[src/rtl/ps2_key_event_decoder_if.sv]
// ---------------------------------------------------------------------------
// ps2_key_event_decoder_if
// Purpose : bundles the scan-byte input strobe and the key-event ready/valid
//           stream of the PS/2 key event decoder.
// Signals : scan_code[7:0], scan_valid   -- byte receiver -> decoder
//           ev_valid, ev_key[5:0], ev_make -- decoder -> consumer (FIFO head)
//           ev_ready                      -- consumer -> decoder (pop)
// Modports: master -- the decoder (consumes scan bytes, produces events)
//           slave  -- the surrounding system (byte receiver + event consumer)
// ---------------------------------------------------------------------------
interface ps2_key_event_decoder_if;
  logic [7:0] scan_code;
  logic       scan_valid;
  logic       ev_valid;
  logic       ev_ready;
  logic [5:0] ev_key;
  logic       ev_make;

  modport master (
    input  scan_code, scan_valid, ev_ready,
    output ev_valid, ev_key, ev_make
  );

  modport slave (
    output scan_code, scan_valid, ev_ready,
    input  ev_valid, ev_key, ev_make
  );
endinterface

[src/rtl/ps2_key_event_decoder.sv]
// ---------------------------------------------------------------------------
// ps2_key_event_decoder
// Purpose : turns PS/2 set-2 scan bytes into make/break events for the keys
//           0-9, a-z and Enter, tracks E0/F0 prefixes, keeps a held-key
//           bitmap, optionally filters typematic repeats and queues events in
//           a small first-word-fall-through FIFO with a registered head.
// Ports   : clk, rst_n        clock / asynchronous active-low reset
//           bus (master)      scan_code/scan_valid in, ev_valid/ev_key/ev_make
//                             out, ev_ready in
//           clr_ovf           clears the sticky overflow flag
//           key_down[36:0]    held-key bitmap (bit i = key index i)
//           any_down          OR of key_down
//           fifo_count        number of queued events
//           overflow          sticky: an event was dropped on a full FIFO
// Key index: 0-9 digits, 10-35 letters a-z, 36 Enter.
// ---------------------------------------------------------------------------
module ps2_key_event_decoder #(
  parameter int FIFO_DEPTH    = 4,
  parameter bit REPEAT_FILTER = 1'b1,
  parameter int TIMEOUT_CYC   = 50000
) (
  input  logic                        clk,
  input  logic                        rst_n,
  ps2_key_event_decoder_if.master     bus,
  input  logic                        clr_ovf,
  output logic [36:0]                 key_down,
  output logic                        any_down,
  output logic [$clog2(FIFO_DEPTH):0] fifo_count,
  output logic                        overflow
);

  localparam int PW = $clog2(FIFO_DEPTH);
  localparam int CW = PW + 1;
  localparam int TW = $clog2(TIMEOUT_CYC);
  localparam logic [TW-1:0] TO_LAST  = TW'(TIMEOUT_CYC - 1);
  localparam logic [CW-1:0] CNT_FULL = CW'(FIFO_DEPTH);

  typedef enum logic [1:0] {
    ST_IDLE    = 2'd0,
    ST_EXT     = 2'd1,
    ST_BRK     = 2'd2,
    ST_EXT_BRK = 2'd3
  } state_t;

  // Scan code -> {hit, key index}. Unmapped codes (including E0/F0) miss.
  function automatic logic [6:0] decode_key(input logic [7:0] code);
    logic [6:0] r;
    case (code)
      8'h45: r = {1'b1, 6'd0};   8'h16: r = {1'b1, 6'd1};
      8'h1E: r = {1'b1, 6'd2};   8'h26: r = {1'b1, 6'd3};
      8'h25: r = {1'b1, 6'd4};   8'h2E: r = {1'b1, 6'd5};
      8'h36: r = {1'b1, 6'd6};   8'h3D: r = {1'b1, 6'd7};
      8'h3E: r = {1'b1, 6'd8};   8'h46: r = {1'b1, 6'd9};
      8'h1C: r = {1'b1, 6'd10};  8'h32: r = {1'b1, 6'd11};
      8'h21: r = {1'b1, 6'd12};  8'h23: r = {1'b1, 6'd13};
      8'h24: r = {1'b1, 6'd14};  8'h2B: r = {1'b1, 6'd15};
      8'h34: r = {1'b1, 6'd16};  8'h33: r = {1'b1, 6'd17};
      8'h43: r = {1'b1, 6'd18};  8'h3B: r = {1'b1, 6'd19};
      8'h42: r = {1'b1, 6'd20};  8'h4B: r = {1'b1, 6'd21};
      8'h3A: r = {1'b1, 6'd22};  8'h31: r = {1'b1, 6'd23};
      8'h44: r = {1'b1, 6'd24};  8'h4D: r = {1'b1, 6'd25};
      8'h15: r = {1'b1, 6'd26};  8'h2D: r = {1'b1, 6'd27};
      8'h1B: r = {1'b1, 6'd28};  8'h2C: r = {1'b1, 6'd29};
      8'h3C: r = {1'b1, 6'd30};  8'h2A: r = {1'b1, 6'd31};
      8'h1D: r = {1'b1, 6'd32};  8'h22: r = {1'b1, 6'd33};
      8'h35: r = {1'b1, 6'd34};  8'h1A: r = {1'b1, 6'd35};
      8'h5A: r = {1'b1, 6'd36};
      default: r = 7'd0;
    endcase
    return r;
  endfunction

  // Registered state
  state_t          state_q, state_d;
  logic [TW-1:0]   to_cnt_q, to_cnt_d;
  logic [36:0]     key_down_q, key_down_d;
  logic            any_down_q, any_down_d;
  logic [6:0]      mem_q [FIFO_DEPTH];
  logic [6:0]      mem_d [FIFO_DEPTH];
  logic [PW-1:0]   wr_ptr_q, wr_ptr_d;
  logic [PW-1:0]   rd_ptr_q, rd_ptr_d;
  logic [CW-1:0]   count_q, count_d;
  logic            overflow_q, overflow_d;
  logic            ev_valid_q, ev_valid_d;
  logic [6:0]      head_q, head_d;

  // Combinational intermediates
  logic            key_req;
  logic            key_make;
  logic [7:0]      key_code;
  logic [6:0]      map_s;
  logic            push_req;
  logic            pop;
  logic            full;
  logic            push_ok;
  logic            drop;

  // Prefix FSM and timeout counter: decides which byte is a make/break request.
  always_comb begin
    state_d  = state_q;
    to_cnt_d = to_cnt_q;
    key_req  = 1'b0;
    key_make = 1'b0;
    key_code = 8'h00;
    if (bus.scan_valid) begin
      to_cnt_d = '0;
      case (state_q)
        ST_IDLE: begin
          if (bus.scan_code == 8'hE0) begin
            state_d = ST_EXT;
          end else if (bus.scan_code == 8'hF0) begin
            state_d = ST_BRK;
          end else begin
            key_req  = 1'b1;
            key_make = 1'b1;
            key_code = bus.scan_code;
          end
        end
        ST_EXT: begin
          if (bus.scan_code == 8'hF0) begin
            state_d = ST_EXT_BRK;
          end else if (bus.scan_code == 8'h5A) begin
            key_req  = 1'b1;
            key_make = 1'b1;
            key_code = 8'h5A;
            state_d  = ST_IDLE;
          end else begin
            // Only Enter is mapped in the extended page.
            state_d = ST_IDLE;
          end
        end
        ST_BRK: begin
          // E0/F0 land here as unmapped codes and simply drop the prefix.
          key_req  = 1'b1;
          key_code = bus.scan_code;
          state_d  = ST_IDLE;
        end
        ST_EXT_BRK: begin
          if (bus.scan_code == 8'h5A) begin
            key_req  = 1'b1;
            key_code = 8'h5A;
          end else begin
            key_req  = 1'b0;
          end
          state_d = ST_IDLE;
        end
        default: begin
          state_d = ST_IDLE;
        end
      endcase
    end else if (state_q != ST_IDLE) begin
      // A stale prefix is abandoned after TIMEOUT_CYC quiet clocks.
      if (to_cnt_q == TO_LAST) begin
        state_d  = ST_IDLE;
        to_cnt_d = '0;
      end else begin
        to_cnt_d = to_cnt_q + TW'(1);
      end
    end else begin
      to_cnt_d = '0;
    end
  end

  // Bitmap update and event generation from a decoded make/break request.
  always_comb begin
    map_s      = decode_key(key_code);
    key_down_d = key_down_q;
    push_req   = 1'b0;
    if (key_req && map_s[6]) begin
      if (key_make) begin
        if (!key_down_q[map_s[5:0]]) begin
          key_down_d[map_s[5:0]] = 1'b1;
          push_req               = 1'b1;
        end else begin
          // Typematic repeat of a key that is already held.
          push_req = !REPEAT_FILTER;
        end
      end else begin
        if (key_down_q[map_s[5:0]]) begin
          key_down_d[map_s[5:0]] = 1'b0;
          push_req               = 1'b1;
        end else begin
          push_req = 1'b0;
        end
      end
    end else begin
      push_req = 1'b0;
    end
    any_down_d = |key_down_d;
  end

  // Event FIFO: push/pop bookkeeping, overflow flag and registered head.
  always_comb begin
    pop        = ev_valid_q && bus.ev_ready;
    full       = (count_q == CNT_FULL);
    // A same-cycle pop frees the slot even when full.
    push_ok    = push_req && (!full || pop);
    drop       = push_req && full && !pop;
    mem_d      = mem_q;
    wr_ptr_d   = wr_ptr_q;
    rd_ptr_d   = rd_ptr_q;
    count_d    = count_q;
    overflow_d = overflow_q;
    head_d     = head_q;
    ev_valid_d = 1'b0;
    if (push_ok) begin
      mem_d[wr_ptr_q] = {map_s[5:0], key_make};
      wr_ptr_d        = wr_ptr_q + PW'(1);
    end else begin
      wr_ptr_d = wr_ptr_q;
    end
    if (pop) begin
      rd_ptr_d = rd_ptr_q + PW'(1);
    end else begin
      rd_ptr_d = rd_ptr_q;
    end
    case ({push_ok, pop})
      2'b10:   count_d = count_q + CW'(1);
      2'b01:   count_d = count_q - CW'(1);
      default: count_d = count_q;
    endcase
    // A drop in the same cycle as clr_ovf keeps the flag set.
    if (drop) begin
      overflow_d = 1'b1;
    end else if (clr_ovf) begin
      overflow_d = 1'b0;
    end else begin
      overflow_d = overflow_q;
    end
    // The head register follows the next oldest entry; when the FIFO
    // drains it keeps the last event so ev_key/ev_make hold steady.
    if (count_d != '0) begin
      head_d     = mem_d[rd_ptr_d];
      ev_valid_d = 1'b1;
    end else begin
      head_d     = head_q;
      ev_valid_d = 1'b0;
    end
  end

  // State register for FSM, timeout, bitmap and FIFO.
  always_ff @(posedge clk or negedge rst_n) begin
    if (!rst_n) begin
      state_q    <= ST_IDLE;
      to_cnt_q   <= '0;
      key_down_q <= '0;
      any_down_q <= 1'b0;
      for (int i = 0; i < FIFO_DEPTH; i++) begin
        mem_q[i] <= '0;
      end
      wr_ptr_q   <= '0;
      rd_ptr_q   <= '0;
      count_q    <= '0;
      overflow_q <= 1'b0;
      ev_valid_q <= 1'b0;
      head_q     <= '0;
    end else begin
      state_q    <= state_d;
      to_cnt_q   <= to_cnt_d;
      key_down_q <= key_down_d;
      any_down_q <= any_down_d;
      mem_q      <= mem_d;
      wr_ptr_q   <= wr_ptr_d;
      rd_ptr_q   <= rd_ptr_d;
      count_q    <= count_d;
      overflow_q <= overflow_d;
      ev_valid_q <= ev_valid_d;
      head_q     <= head_d;
    end
  end

  assign bus.ev_valid = ev_valid_q;
  assign bus.ev_key   = head_q[6:1];
  assign bus.ev_make  = head_q[0];
  assign key_down     = key_down_q;
  assign any_down     = any_down_q;
  assign fifo_count   = count_q;
  assign overflow     = overflow_q;

endmodule

[src/flat_wrapper.sv]
// flat-port wrapper written by rule: the top's interface ports become plain ports
module ps2_key_event_decoder_flat 
#(
  parameter int FIFO_DEPTH    = 4,
  parameter bit REPEAT_FILTER = 1'b1,
  parameter int TIMEOUT_CYC   = 50000
)
  (clk, rst_n, clr_ovf, key_down, any_down, fifo_count, overflow, bus_scan_code, bus_scan_valid, bus_ev_ready, bus_ev_valid, bus_ev_key, bus_ev_make);
  ps2_key_event_decoder_if bus_i ();
  input  logic clk;
  input  logic rst_n;
  input  logic clr_ovf;
  output logic [36:0] key_down;
  output logic any_down;
  output logic [$clog2(FIFO_DEPTH):0] fifo_count;
  output logic overflow;
  input wire logic [$bits(bus_i.scan_code)-1:0] bus_scan_code;
  input wire logic [$bits(bus_i.scan_valid)-1:0] bus_scan_valid;
  input wire logic [$bits(bus_i.ev_ready)-1:0] bus_ev_ready;
  output wire logic [$bits(bus_i.ev_valid)-1:0] bus_ev_valid;
  output wire logic [$bits(bus_i.ev_key)-1:0] bus_ev_key;
  output wire logic [$bits(bus_i.ev_make)-1:0] bus_ev_make;
  assign bus_i.scan_code = bus_scan_code;
  assign bus_i.scan_valid = bus_scan_valid;
  assign bus_i.ev_ready = bus_ev_ready;
  assign bus_ev_valid = bus_i.ev_valid;
  assign bus_ev_key = bus_i.ev_key;
  assign bus_ev_make = bus_i.ev_make;
  ps2_key_event_decoder #(.FIFO_DEPTH(FIFO_DEPTH), .REPEAT_FILTER(REPEAT_FILTER), .TIMEOUT_CYC(TIMEOUT_CYC)) u_core (.clk(clk), .rst_n(rst_n), .bus(bus_i), .clr_ovf(clr_ovf), .key_down(key_down), .any_down(any_down), .fifo_count(fifo_count), .overflow(overflow));
endmodule
[config.mk]
export PLATFORM = asap7
export DESIGN_NAME = ps2_key_event_decoder_flat
export DESIGN_NICKNAME = d
export VERILOG_FILES = /design/src/rtl/ps2_key_event_decoder_if.sv /design/src/rtl/ps2_key_event_decoder.sv /design/src/flat_wrapper.sv
export SDC_FILE = /design/constraint.sdc
export NUM_CORES = 1
export LEC_CHECK = 0
export BUFFER_PORTS_ARGS = -buffer_cell BUFx2_ASAP7_75t_R
export CAP_MARGIN = 20
export CELL_PAD_IN_SITES_DETAIL_PLACEMENT = 2
export CELL_PAD_IN_SITES_GLOBAL_PLACEMENT = 2
export CORE_AREA = 2 2 18.7 20.6
export CORNER = TC
export DETAILED_ROUTE_END_ITERATION = 10
export DIE_AREA = 0 0 20.7 22.6
export PLACE_DENSITY = 0.76
export SETUP_SLACK_MARGIN = 15.0
export SLEW_MARGIN = 40
export SYNTH_ARGS = -nofsm -noshare
export SYNTH_HDL_FRONTEND = slang
export SYNTH_SLANG_ARGS = --single-unit
[constraint.sdc]
# times in ps, capacitances in fF
create_clock -name clk -period 610 [get_ports clk]
set_clock_uncertainty 20 [all_clocks]
set_input_delay 30.5 -clock clk [delete_from_list [all_inputs] [get_ports clk]]
set_output_delay 30.5 -clock clk [all_outputs]
set_load 5 [all_outputs]
# --- After elaboration in Yosys (flattened, before gate mapping) ---
# Memory sizes are Yosys's and may differ from the RTL's.
# Index checks and enable logic that the tools add are counted.
word_totals:
  word_cells: 109
  output_inout_bits: 50
  register_bits: 100
  input_bits: 13
  mem_bits_ro: 896
  memories: 1
memory_table:
  columns: ["memory", "depth", "word_bits", "read_ports", "rd_clocked_by_memory_dff", "wr", "line", "text"]
  rows:
  - ["(no name shown)", 128, 7, 1, 0, 0, "ps2_key_event_decoder.sv:48", "case (code)"]
classes:
  magnitude_cmp: 5
  n_addsub: 5
  n_mux: 49
  eq_ne: 11
  reduce_logical: 19
  n_bitwise: 5
op_table:
  columns: ["op", "count"]
  rows:
  - ["37-bit 2-to-1 mux", 4]
  - ["16-bit 2-to-1 mux", 3]
  - ["37-bit bitwise AND", 1]
  - ["37-bit inverter", 1]
  - ["37-bit bitwise OR", 1]
  - ["37-bit OR reduction", 1]
  - ["7-bit 2-to-1 mux", 5]
  - ["8-bit 2-to-1 mux", 4]
  - ["8-bit case mux with 4 select lines", 1]
  - ["28-bit bitwise mux", 1]
  - ["28-bit 2-to-1 mux", 1]
  - ["16-bit by 1-bit adder with 16-bit output, second input constant", 1]
  - ["16-bit equality test, second input constant", 1]
  - ["8-bit equality test, second input constant", 2]
  - ["1-bit 2-to-1 mux", 15]
  - ["7-bit binary-select mux with 2-bit select", 1]
  - ["7-bit demux with 2-bit select", 1]
  - ["2-bit 2-to-1 mux", 7]
  - ["8-bit by 7-bit equality test with 1-bit output, second input constant", 1]
  - ["2-bit nonzero test", 4]
  - ["1-bit logical AND", 7]
  - ["6-bit by 7-bit less-than comparator with 1-bit output, second input constant", 1]
  - ["1-bit binary-select mux with 6-bit select", 1]
  - ["1-bit demux with 6-bit select", 1]
  - ["other kinds (21)", 28]

# --- Longest topological paths before layout ---
# Gate-level depths: netlist of the first run.
# An unclocked memory read counts as a cell.
depth:
  word_depth: 17
  mapped_depth: 19
  mapped_depth_nobuf: 15

# --- Worst setup path before layout of the first run ---
# No wires, ideal clock.
synth_path:
  kind: "register to register"
  startpoint: "register u_core.state_q[0]"
  endpoint: "register u_core.head_q[1]"
  setup_time_ps: 19.1
  t_required_ps: 570.9
  slack_ps: -51.3
  path_buffers: 3
  path_stages_with_launch: 18
  t_arrival_ps: 622.2
  period_less_slack_ps: 661.3
  path_cell_list: "DFFASRHQNx1 > BUFx3 > INVx1 > AND5x2 > OAI21x1 > OA211x2 > OR3x2 > AND2x4 > BUFx6f > OA211x2 > OR3x1 > AO33x2 > OR4x1 > BUFx6f > AND4x2 > OR3x2 > NAND2x2 > OA31x2"
synth_between:
  elab_chain_len: 15
  word_cells_on_any_way: 29
  classes_between: "eq/ne: 5; mux: 19; reduce/logical: 4; memory: 1"
synth_lines:
  columns: ["element", "line", "text"]
  rows:
  - ["start: declaration", "ps2_key_event_decoder.sv:74", "state_t state_q, state_d;"]
  - ["start signal: assignment", "ps2_key_event_decoder.sv:258", "state_q <= state_d;"]
  - ["2-bit equality test, or another cell as far along", "ps2_key_event_decoder.sv:107", "case (state_q)"]
  - ["8-bit case mux with 4 select lines", "ps2_key_event_decoder.sv:107", null]
  - ["8-bit 2-to-1 mux", "ps2_key_event_decoder.sv:105", "if (bus.scan_valid) begin"]
  - ["memory read 128 x 7 bit", null, null]
  - ["7-bit 2-to-1 mux", "ps2_key_event_decoder.sv:48", null]
  - ["1-bit binary-select mux with 6-bit select", "ps2_key_event_decoder.sv:171, ps2_key_event_decoder.sv:179", null]
  - ["1-bit 2-to-1 mux (not written as such)", "ps2_key_event_decoder.sv:171, ps2_key_event_decoder.sv:179", null]
  - ["1-bit 2-to-1 mux, on equally long branches", "ps2_key_event_decoder.sv:179, ps2_key_event_decoder.sv:171", null]
  - ["1-bit 2-to-1 mux", "ps2_key_event_decoder.sv:170", "if (key_make) begin"]
  - ["1-bit 2-to-1 mux", "ps2_key_event_decoder.sv:169", "if (key_req && map_s[6]) begin"]
  - ["1-bit logical AND", "ps2_key_event_decoder.sv:197", "push_ok = push_req && (!full || pop);"]
  - ["28-bit 2-to-1 mux", "ps2_key_event_decoder.sv:206", "if (push_ok) begin"]
  - ["7-bit binary-select mux with 2-bit select", "ps2_key_event_decoder.sv:233", "head_d = mem_d[rd_ptr_d];"]
  - ["7-bit 2-to-1 mux (not written as such) (2 in series)", "ps2_key_event_decoder.sv:233", null]
  - ["end signal: assignment", "ps2_key_event_decoder.sv:256", "head_q <= '0;"]
  - ["end signal: assignment", "ps2_key_event_decoder.sv:268", "head_q <= head_d;"]
  - ["end: declaration", "ps2_key_event_decoder.sv:85", "logic [6:0] head_q, head_d;"]
# Several ways; a longest one is shown, not always the timed one. The select of a mux whose other input is x is not followed.
# A chain may end at the register's enable or synchronous reset.

==> results.tsv, run 1 <==
stage	metric	value	unit
global_routing	vias in the first global route	9449	
run	total of max-cap violations	0	
sta	final-report hold violation count	0	
floorplan	Initial Util	36.57	%
setup_path	CP top delay family	compound AO/OA/AOI/OAI gates	
finish	final cell count without fillers	1331	
floorplan	Top-Level Pins	63	
floorplan	x dimension of the die	20.70	um
floorplan	Site Rows	68	
finish	area grow syn2layout	29.83	%
drt	drt first pass iters	4	
floorplan	core footprint	305.4	um2
clocking	clk root buf	BUFx4	
synthesis	Synth Cell Area	111.7	um2
setup_path	Buf/Inv on CP	6	
sta	Max Clock Freq	1530	MHz
floorplan	die area	467.8	um2
synthesis	Syn Area/Cell	0.1336	um2
setup_path	CP cell instances	BUFx6f, BUFx3, OR3x1, OA33x2, BUFx3, AO32x1, BUFx3, OR3x1, OA21x2, AO211x2, AO33x2, BUFx3, OA31x2, BUFx6f, OR4x1, AOI21x1, OA211x2, OA31x2	
drt	Avg Vias per Cell	7.383	
setup_path	critical path type	register to register	
sta	pins over their slew limit	0	
setup_path	crit path max fanout	11	
finish	most common cell after layout, fill and taps aside	BUFx3	
setup_path	Crit. End Element	register	
clocking	Clock Pin Slew Worst Setup and Hold Paths	33	ps
clocking	CTS Buf Count	9	
setup_path	CP max-delay cell	DFFASRHQNx1	
global_routing	largest net degree at the start of global routing	39	
sta	Worst slew margin	57.12	%
global_routing	total grt overflow	0	
drt	DRC	0	
placement	post-detailed-placement half-perimeter wirelength	2831	um
power_and_ir_drop	PwrDens	6365	nW/um2
hold_path	Hold Crit Class	input port to async pin	
drt	wl on M2	1360	um
clocking	Bufs on Longest Clock Path	2	
drt	drt wl/cell	2.620	um
synthesis	Seq/Total Area, Yosys	33.95	%
clocking	htree depth	3	
setup_path	Worst Path Required	643	ps
synthesis	asr flop ratio synth	100.0	%
sta	Setup-failing EPs final	16	
sta	RSZ-0062 raised after global routing	true	
drt	Iter 0 DRT Violations	225	
setup_path	WP depth	18	
placement	RD Place Congestion	0.5927	
drt	Routed Wire Length	3487	um
synthesis	Netlist cell types	49	
sta	period utilization	107.2	%
setup_path	Most common cell on crit path	BUFx3	
setup_path	Worst setup SP type	register	
drt	M4 wire length	227	um
sta	setup ws final	-43.76	ps
sta	worst slew pin tran	137.2	ps
placement	Post-Place Cells	1288	
global_routing	GRT Util Overall	8.915	%
synthesis	Main synth FF type	DFFASRHQNx1	
drt	M3 routed WL	1854	um
drt	antenna viol nets, final	0	
sta	Fin Setup TNS	-463.3	ps
floorplan	height of the die	22.60	um
power_and_ir_drop	Worst VDD drop	3.653	mV
synthesis	gate count after technology mapping	836	
clocking	Clock Latency Late Sink	70	ps
global_routing	first-pass GRT wire length	5315	um
drt	DR vias	9827	
placement	port bufs	62	
finish	share of post-route cells with drive strength above 1	42.51	%
clocking	CTS tree	built	
sta	crit path time final	653.8	ps
status	violated checks	negative setup slack	
setup_path	CP arrival	687	ps
finish	nets	1203	
finish	commonest cells after routing, fill and taps aside	196 x BUFx3, 100 x DFFASRHQNx1, 100 x TIEHIx1	
synthesis	flops & latches, synth	100	
status	status	complete, but fails checks	
synthesis	Ys Warns	1	
clocking	clk sink count	100	
finish	Ant. Diodes	0	
setup_path	R2R depth	18	
setup_path	Crit path largest cell delay	66	ps
power_and_ir_drop	P_leak	0.1246	uW
[stage by stage]
step / power [uW] / instance area (um2) / hold slack, ps / utilization, % / setup slack, ps
after detailed placement: 802.4 / 139.9 / 13.80 / 45.80 / -47.10
after CTS: 921.9 / 143.8 / 0.9284 / 47.08 / -41.55
after floorplan: 660.1 / 116.9 / -10.66 / - / -33.41
final: 922.8 / 145.0 / 4.235 / 47.48 / -43.76
after global routing: 954.8 / 145.0 / 2.337 / 47.48 / -60.57
after global placement: 792.6 / 139.2 / 35.56 / 45.59 / -39.38
[kinds of logic after synthesis]
kind of cell           synth area share (%)
XOR/XNOR                              1.723
AND/OR/NAND/NOR                       30.11
buffers and inverters                 7.037
flip-flops                            33.95
AO/OA/AOI/OAI                         27.14
other                               0.03917
[path summary, 6_finish.rpt]
| path | slack (ps) | startpoint | to |
|---|---|---|---|
| max in group asynchronous | 407 | rst_n | u_core.rd_ptr_q[0]$_DFF_PN0_ |
| hold / removal | 4 | rst_n | u_core.head_q[2]$_DFFE_PN0P_ |
| hold reg to reg | 35 | u_core.mem_q[21]$_DFF_PN0_ | u_core.mem_q[21]$_DFF_PN0_ |
| setup reg to reg | -44 | u_core.state_q[0]$_DFFE_PN0P_ | u_core.head_q[4]$_DFFE_PN0P_ |
| min in group clk | 9 | bus_scan_code[6] | u_core.state_q[0]$_DFFE_PN0P_ |
| setup / recovery | -44 | u_core.state_q[0]$_DFFE_PN0P_ | u_core.head_q[4]$_DFFE_PN0P_ |
[registers in the layout, indices dropped and copies added, names as in the netlist]
register             cells
u_core.key_down         37
u_core.mem_q            28
u_core.to_cnt_q         16
u_core.head_q            7
u_core.fifo_count        3
u_core.rd_ptr_q          2
u_core.state_q           2
u_core.wr_ptr_q          2
u_core.any_down          1
u_core.bus.ev_valid      1
u_core.overflow          1
[power by group]
part	total, uW	internal, uW	switching [uW]
registers	280	245	35.4
logic	529	253	276
clock network	114	44.4	69.5
total	923	542	381
[what timing repair did]
item                       4_1_cts  5_1_grt
setup buffers                   15        5
hold endpoints to repair        63        0
pin swaps                       21       10
setup endpoints to repair       37       42
resized for setup                9       17
hold buffers                     7        0
[Yosys cell counts (2+ instances only)]
| library cell | n | share of area [%] |
|---|---|---|
| AND2x2 | 43 | 3.4 |
| AND2x4 | 3 | 0.39 |
| AND3x1 | 40 | 3.1 |
| AND3x2 | 2 | 0.18 |
| AND4x1 | 11 | 1.0 |
| AND5x1 | 6 | 0.63 |
| AO211x2 | 3 | 0.63 |
| AO21x1 | 55 | 4.3 |
| AO221x1 | 11 | 1.4 |
| AO22x1 | 6 | 0.71 |
| AO31x2 | 10 | 2.1 |
| AO32x1 | 12 | 1.3 |
| AOI211x1 | 5 | 0.78 |
| AOI21x1 | 10 | 1.0 |
| AOI221x1 | 6 | 1.1 |
| AOI22x1 | 10 | 1.3 |
| BUFx2 | 28 | 1.8 |
| BUFx3 | 10 | 0.78 |
| BUFx6f | 7 | 0.91 |
| DFFASRHQNx1 | 100 | 34 |
| INVx1 | 85 | 3.3 |
| NAND2x1 | 41 | 3.2 |
| NAND2x2 | 4 | 0.52 |
| NAND3x1 | 6 | 0.86 |
| NOR2x1 | 55 | 4.3 |
| NOR3x1 | 6 | 0.86 |
| OA211x2 | 19 | 2.0 |
| OA21x2 | 42 | 3.8 |
| OA22x2 | 2 | 0.26 |
| OA31x2 | 11 | 2.2 |
| OA33x2 | 3 | 0.39 |
| OAI21x1 | 30 | 3.1 |
| OAI22x1 | 3 | 0.39 |
| OR2x2 | 17 | 1.3 |
| OR3x1 | 71 | 5.6 |
| OR3x2 | 3 | 0.27 |
| OR4x1 | 28 | 2.6 |
| OR5x1 | 11 | 1.1 |
| XNOR2x2 | 8 | 1.1 |
| XOR2x2 | 4 | 0.57 |
[layer usage]
metal	GRT usage [%]	up-vias	part of all wire (%)
M4	1.788	50	6.5
M7	0	-	0
M3	19.80	433	53
M2	19.86	5718	39
M5	1.318	0	1.3
M1	-	3626	-
M6	0	0	0
[layout make-up]
cell class              count  area (um2)
fillers                  2074       160.4
well taps                 136       3.966
flip-flops and latches    100       37.91
inverters                  86       3.864
tie cells                 100       4.374
multi-input cells         603       66.94
clock inverters             4      0.3791
repair buffers            290       26.19
clock buffers              12       1.371
[worst register-to-register path, stage by stage (launching register included)]
cell and delay [ps]:
DFFASRHQNx1 66, BUFx6f 28, BUFx3 27, OR3x1 30, OA33x2 47, BUFx3 26, AO32x1 41, BUFx3 30
OR3x1 29, OA21x2 20, AO211x2 24, AO33x2 43, BUFx3 21, OA31x2 34, BUFx6f 27, OR4x1 42
AOI21x1 19, OA211x2 31, OA31x2 29
No activity file was read; power rests on OpenSTA's default activity.
==> run 2: changes to the inputs <==
Settings changed: CAP_MARGIN 20 to not set, PLACE_DENSITY 0.76 to not set, PLACE_DENSITY_LB_ADDON set to 0.05.
==> results.tsv, run 2 (synthesized netlist as in run 1, its figures left out) <==
stage	metric	value	unit	change
finish	most common cell after layout, fill and taps aside	BUFx3		
clocking	Bufs on Longest Clock Path	2		unchanged
sta	Setup-failing EPs final	36		+20
drt	drt first pass iters	4		unchanged
setup_path	Worst setup SP type	register		
power_and_ir_drop	Final Total Pwr	934.7	uW	+1.3%
drt	wl on M2	1399	um	+2.9%
sta	final-report hold violation count	0		unchanged
sta	RSZ-0062 raised after global routing	true		
global_routing	M4 Usage GRT	1.697	%	-0.091 points
floorplan	Top-Level Pins	63		unchanged
placement	RD Place Congestion	0.5770		-2.6%
setup_path	Crit. End Element	register		
sta	Max Clock Freq	1470	MHz	-3.9%
clocking	clk sink count	100		unchanged
finish	share of post-route cells with drive strength above 1	42.56	%	+0.048 points
setup_path	R2R depth	18		unchanged
status	violated checks	negative setup slack		
drt	antenna viol nets, final	0		unchanged
finish	area grow syn2layout	30.88	%	
clocking	Clock Latency Late Sink	71	ps	+2 ps
placement	dpl cell area	138.6	um2	-0.93%
finish	max reg flops	37		unchanged
finish	nets	1204		+0.083%
drt	drt wl/cell	2.748	um	+4.9%
drt	Routed Wire Length	3660	um	+5.0%
setup_path	crit path max fanout	8		-3
drt	Avg Vias per Cell	7.419		+0.48%
placement	port bufs	62		unchanged
clocking	CTS Buf Count	9		unchanged
drt	Iter 0 DRT Violations	233		+3.6%
global_routing	total grt overflow	0		unchanged
status	status	complete, but fails checks		
floorplan	die area	467.8	um2	unchanged
global_routing	largest net degree at the start of global routing	69		+77%
sta	pins over their slew limit	0		unchanged
setup_path	Worst Path Required	642	ps	about the same
drt	M3 routed WL	1999	um	+7.8%
global_routing	grt M3 use	21.38	%	+1.6 points
sta	setup ws final	-70.16	ps	-26.39 ps
global_routing	busiest metal layer after global routing	M3		
setup_path	critical path type	register to register		
finish	commonest cells after routing, fill and taps aside	184 x BUFx3, 100 x DFFASRHQNx1, 100 x TIEHIx1		
clocking	Clock Pin Slew Worst Setup and Hold Paths	31	ps	-2 ps
drt	DR vias	9882		+0.56%
sta	crit path time final	680.2	ps	+26.39 ps
clocking	CTS tree	built		
run	total of max-cap violations	0		unchanged
finish	Ant. Diodes	0		unchanged
power_and_ir_drop	Worst VDD drop	4.131	mV	+13%
finish	Finished Cell Area	146.2	um2	+0.80%
clocking	htree depth	3		unchanged
drt	DRC	0		unchanged
floorplan	Site Rows	68		unchanged
floorplan	height of the die	22.60	um	unchanged
sta	Worst slew margin	59.46	%	+2.3 points
sta	worst slew pin tran	129.7	ps	-7.495 ps
global_routing	first-pass GRT wire length	5475	um	+3.0%
global_routing	M2 Resource Use GR	19.79	%	-0.069 points
global_routing	GRT Util Overall	9.226	%	+0.31 points
global_routing	vias in the first global route	9593		+1.5%
power_and_ir_drop	P_leak	0.1281	uW	+2.8%
setup_path	CP arrival	712	ps	+25 ps
placement	post-detailed-placement half-perimeter wirelength	2908	um	+2.7%
sta	period utilization	111.5	%	+4.3 points
power_and_ir_drop	PwrDens	6396	nW/um2	+0.48%
drt	M4 wire length	224	um	-1.3%
floorplan	core footprint	305.4	um2	unchanged
floorplan	Initial Util	36.57	%	unchanged
hold_path	Hold Crit Class	input port to async pin		
floorplan	x dimension of the die	20.70	um	unchanged
clocking	clk root buf	BUFx4		
[run 2: cell count changes in the layout (fill, tap and decap cells not counted), moves of 3 or more]
cell	previous run	this run
BUFx3	196	184
NOR2x2	1	4
BUFx2	69	66
NOR2x1	55	52
BUFx6f	22	36
[run 2: final timing paths]
path | start | endpoint | slack (ps)
min in group clk | clr_ovf | u_core.overflow$_DFFE_PN0P_ | 7
worst max-delay path | u_core.state_q[0]$_DFFE_PN0P_ | u_core.head_q[4]$_DFFE_PN0P_ | -70
worst min-delay path | rst_n | u_core.key_down[1]$_DFF_PN0_ | 2
worst min register to register | u_core.mem_q[18]$_DFF_PN0_ | u_core.mem_q[18]$_DFF_PN0_ | 34
max in group asynchronous | rst_n | u_core.to_cnt_q[4]$_DFF_PN0_ | 520
worst max register to register | u_core.state_q[0]$_DFFE_PN0P_ | u_core.head_q[4]$_DFFE_PN0P_ | -70
[run 2: through the flow]
stage	utilization [%]	TNS (ps)	std cells	hold slack (ps)	setup slack (ps)
after floorplan	-	-219.8	935	-10.66	-33.41
after global placement	45.37	-627.9	1279	35.46	-52.49
after detailed placement	45.37	-838.1	1279	36.16	-60.41
after CTS	47.20	-977.6	1322	4.198	-62.71
after global routing	47.86	-1517	1332	2.044	-77.16
final	47.86	-1144	1332	2.334	-70.16
[run 2: repair_timing]
| action | 4_1_cts | 5_1_grt |
|---|---|---|
| hold buffers | 6 | 0 |
| gates cloned | 3 | 0 |
| pin swaps | 37 | 39 |
| setup buffers | 20 | 15 |
| setup endpoints to repair | 42 | 43 |
| hold endpoints to repair | 69 | 0 |
[run 2: worst max-delay path: stages, from the launching register on]
cell and delay [ps]:
DFFASRHQNx1 78, BUFx6f 31, INVx4 9, AND5x2 43, BUFx6f 24, OAI21x1 15, OA211x2 45, OR3x2 43
AND2x4 31, BUFx6f 20, OA21x2 25, AO221x1 28, AO32x1 35, BUFx3 22, OA31x2 35, OR5x1 58
OA21x2 30, NAND2x2 26, OA31x2 35
[run 2: report_power, final]
group	leakage, uW	total, uW	switching (uW)	internal [uW]
logic	0.109	542	281	260
clock network	0.00204	112	70.6	41.7
registers	0.0175	281	35.8	245
[run 2: area by class of cell]
class                   instances  area, um2
tie cells                     100      4.374
clock inverters                 5     0.4228
flip-flops and latches        100      37.91
inverters                      86      3.849
clock buffers                  11      1.268
repair buffers                291      27.06
fillers                      2049      159.2
well taps                     136      3.966
multi-input cells             603      67.30
[run 2: per-layer routing]
layer | vias up | part of all wire (%)
M1 | 3630 | -
M2 | 5758 | 38
M3 | 449 | 55
M4 | 45 | 6.1
M5 | 0 | 0.98
M6 | 0 | 0
M7 | - | 0
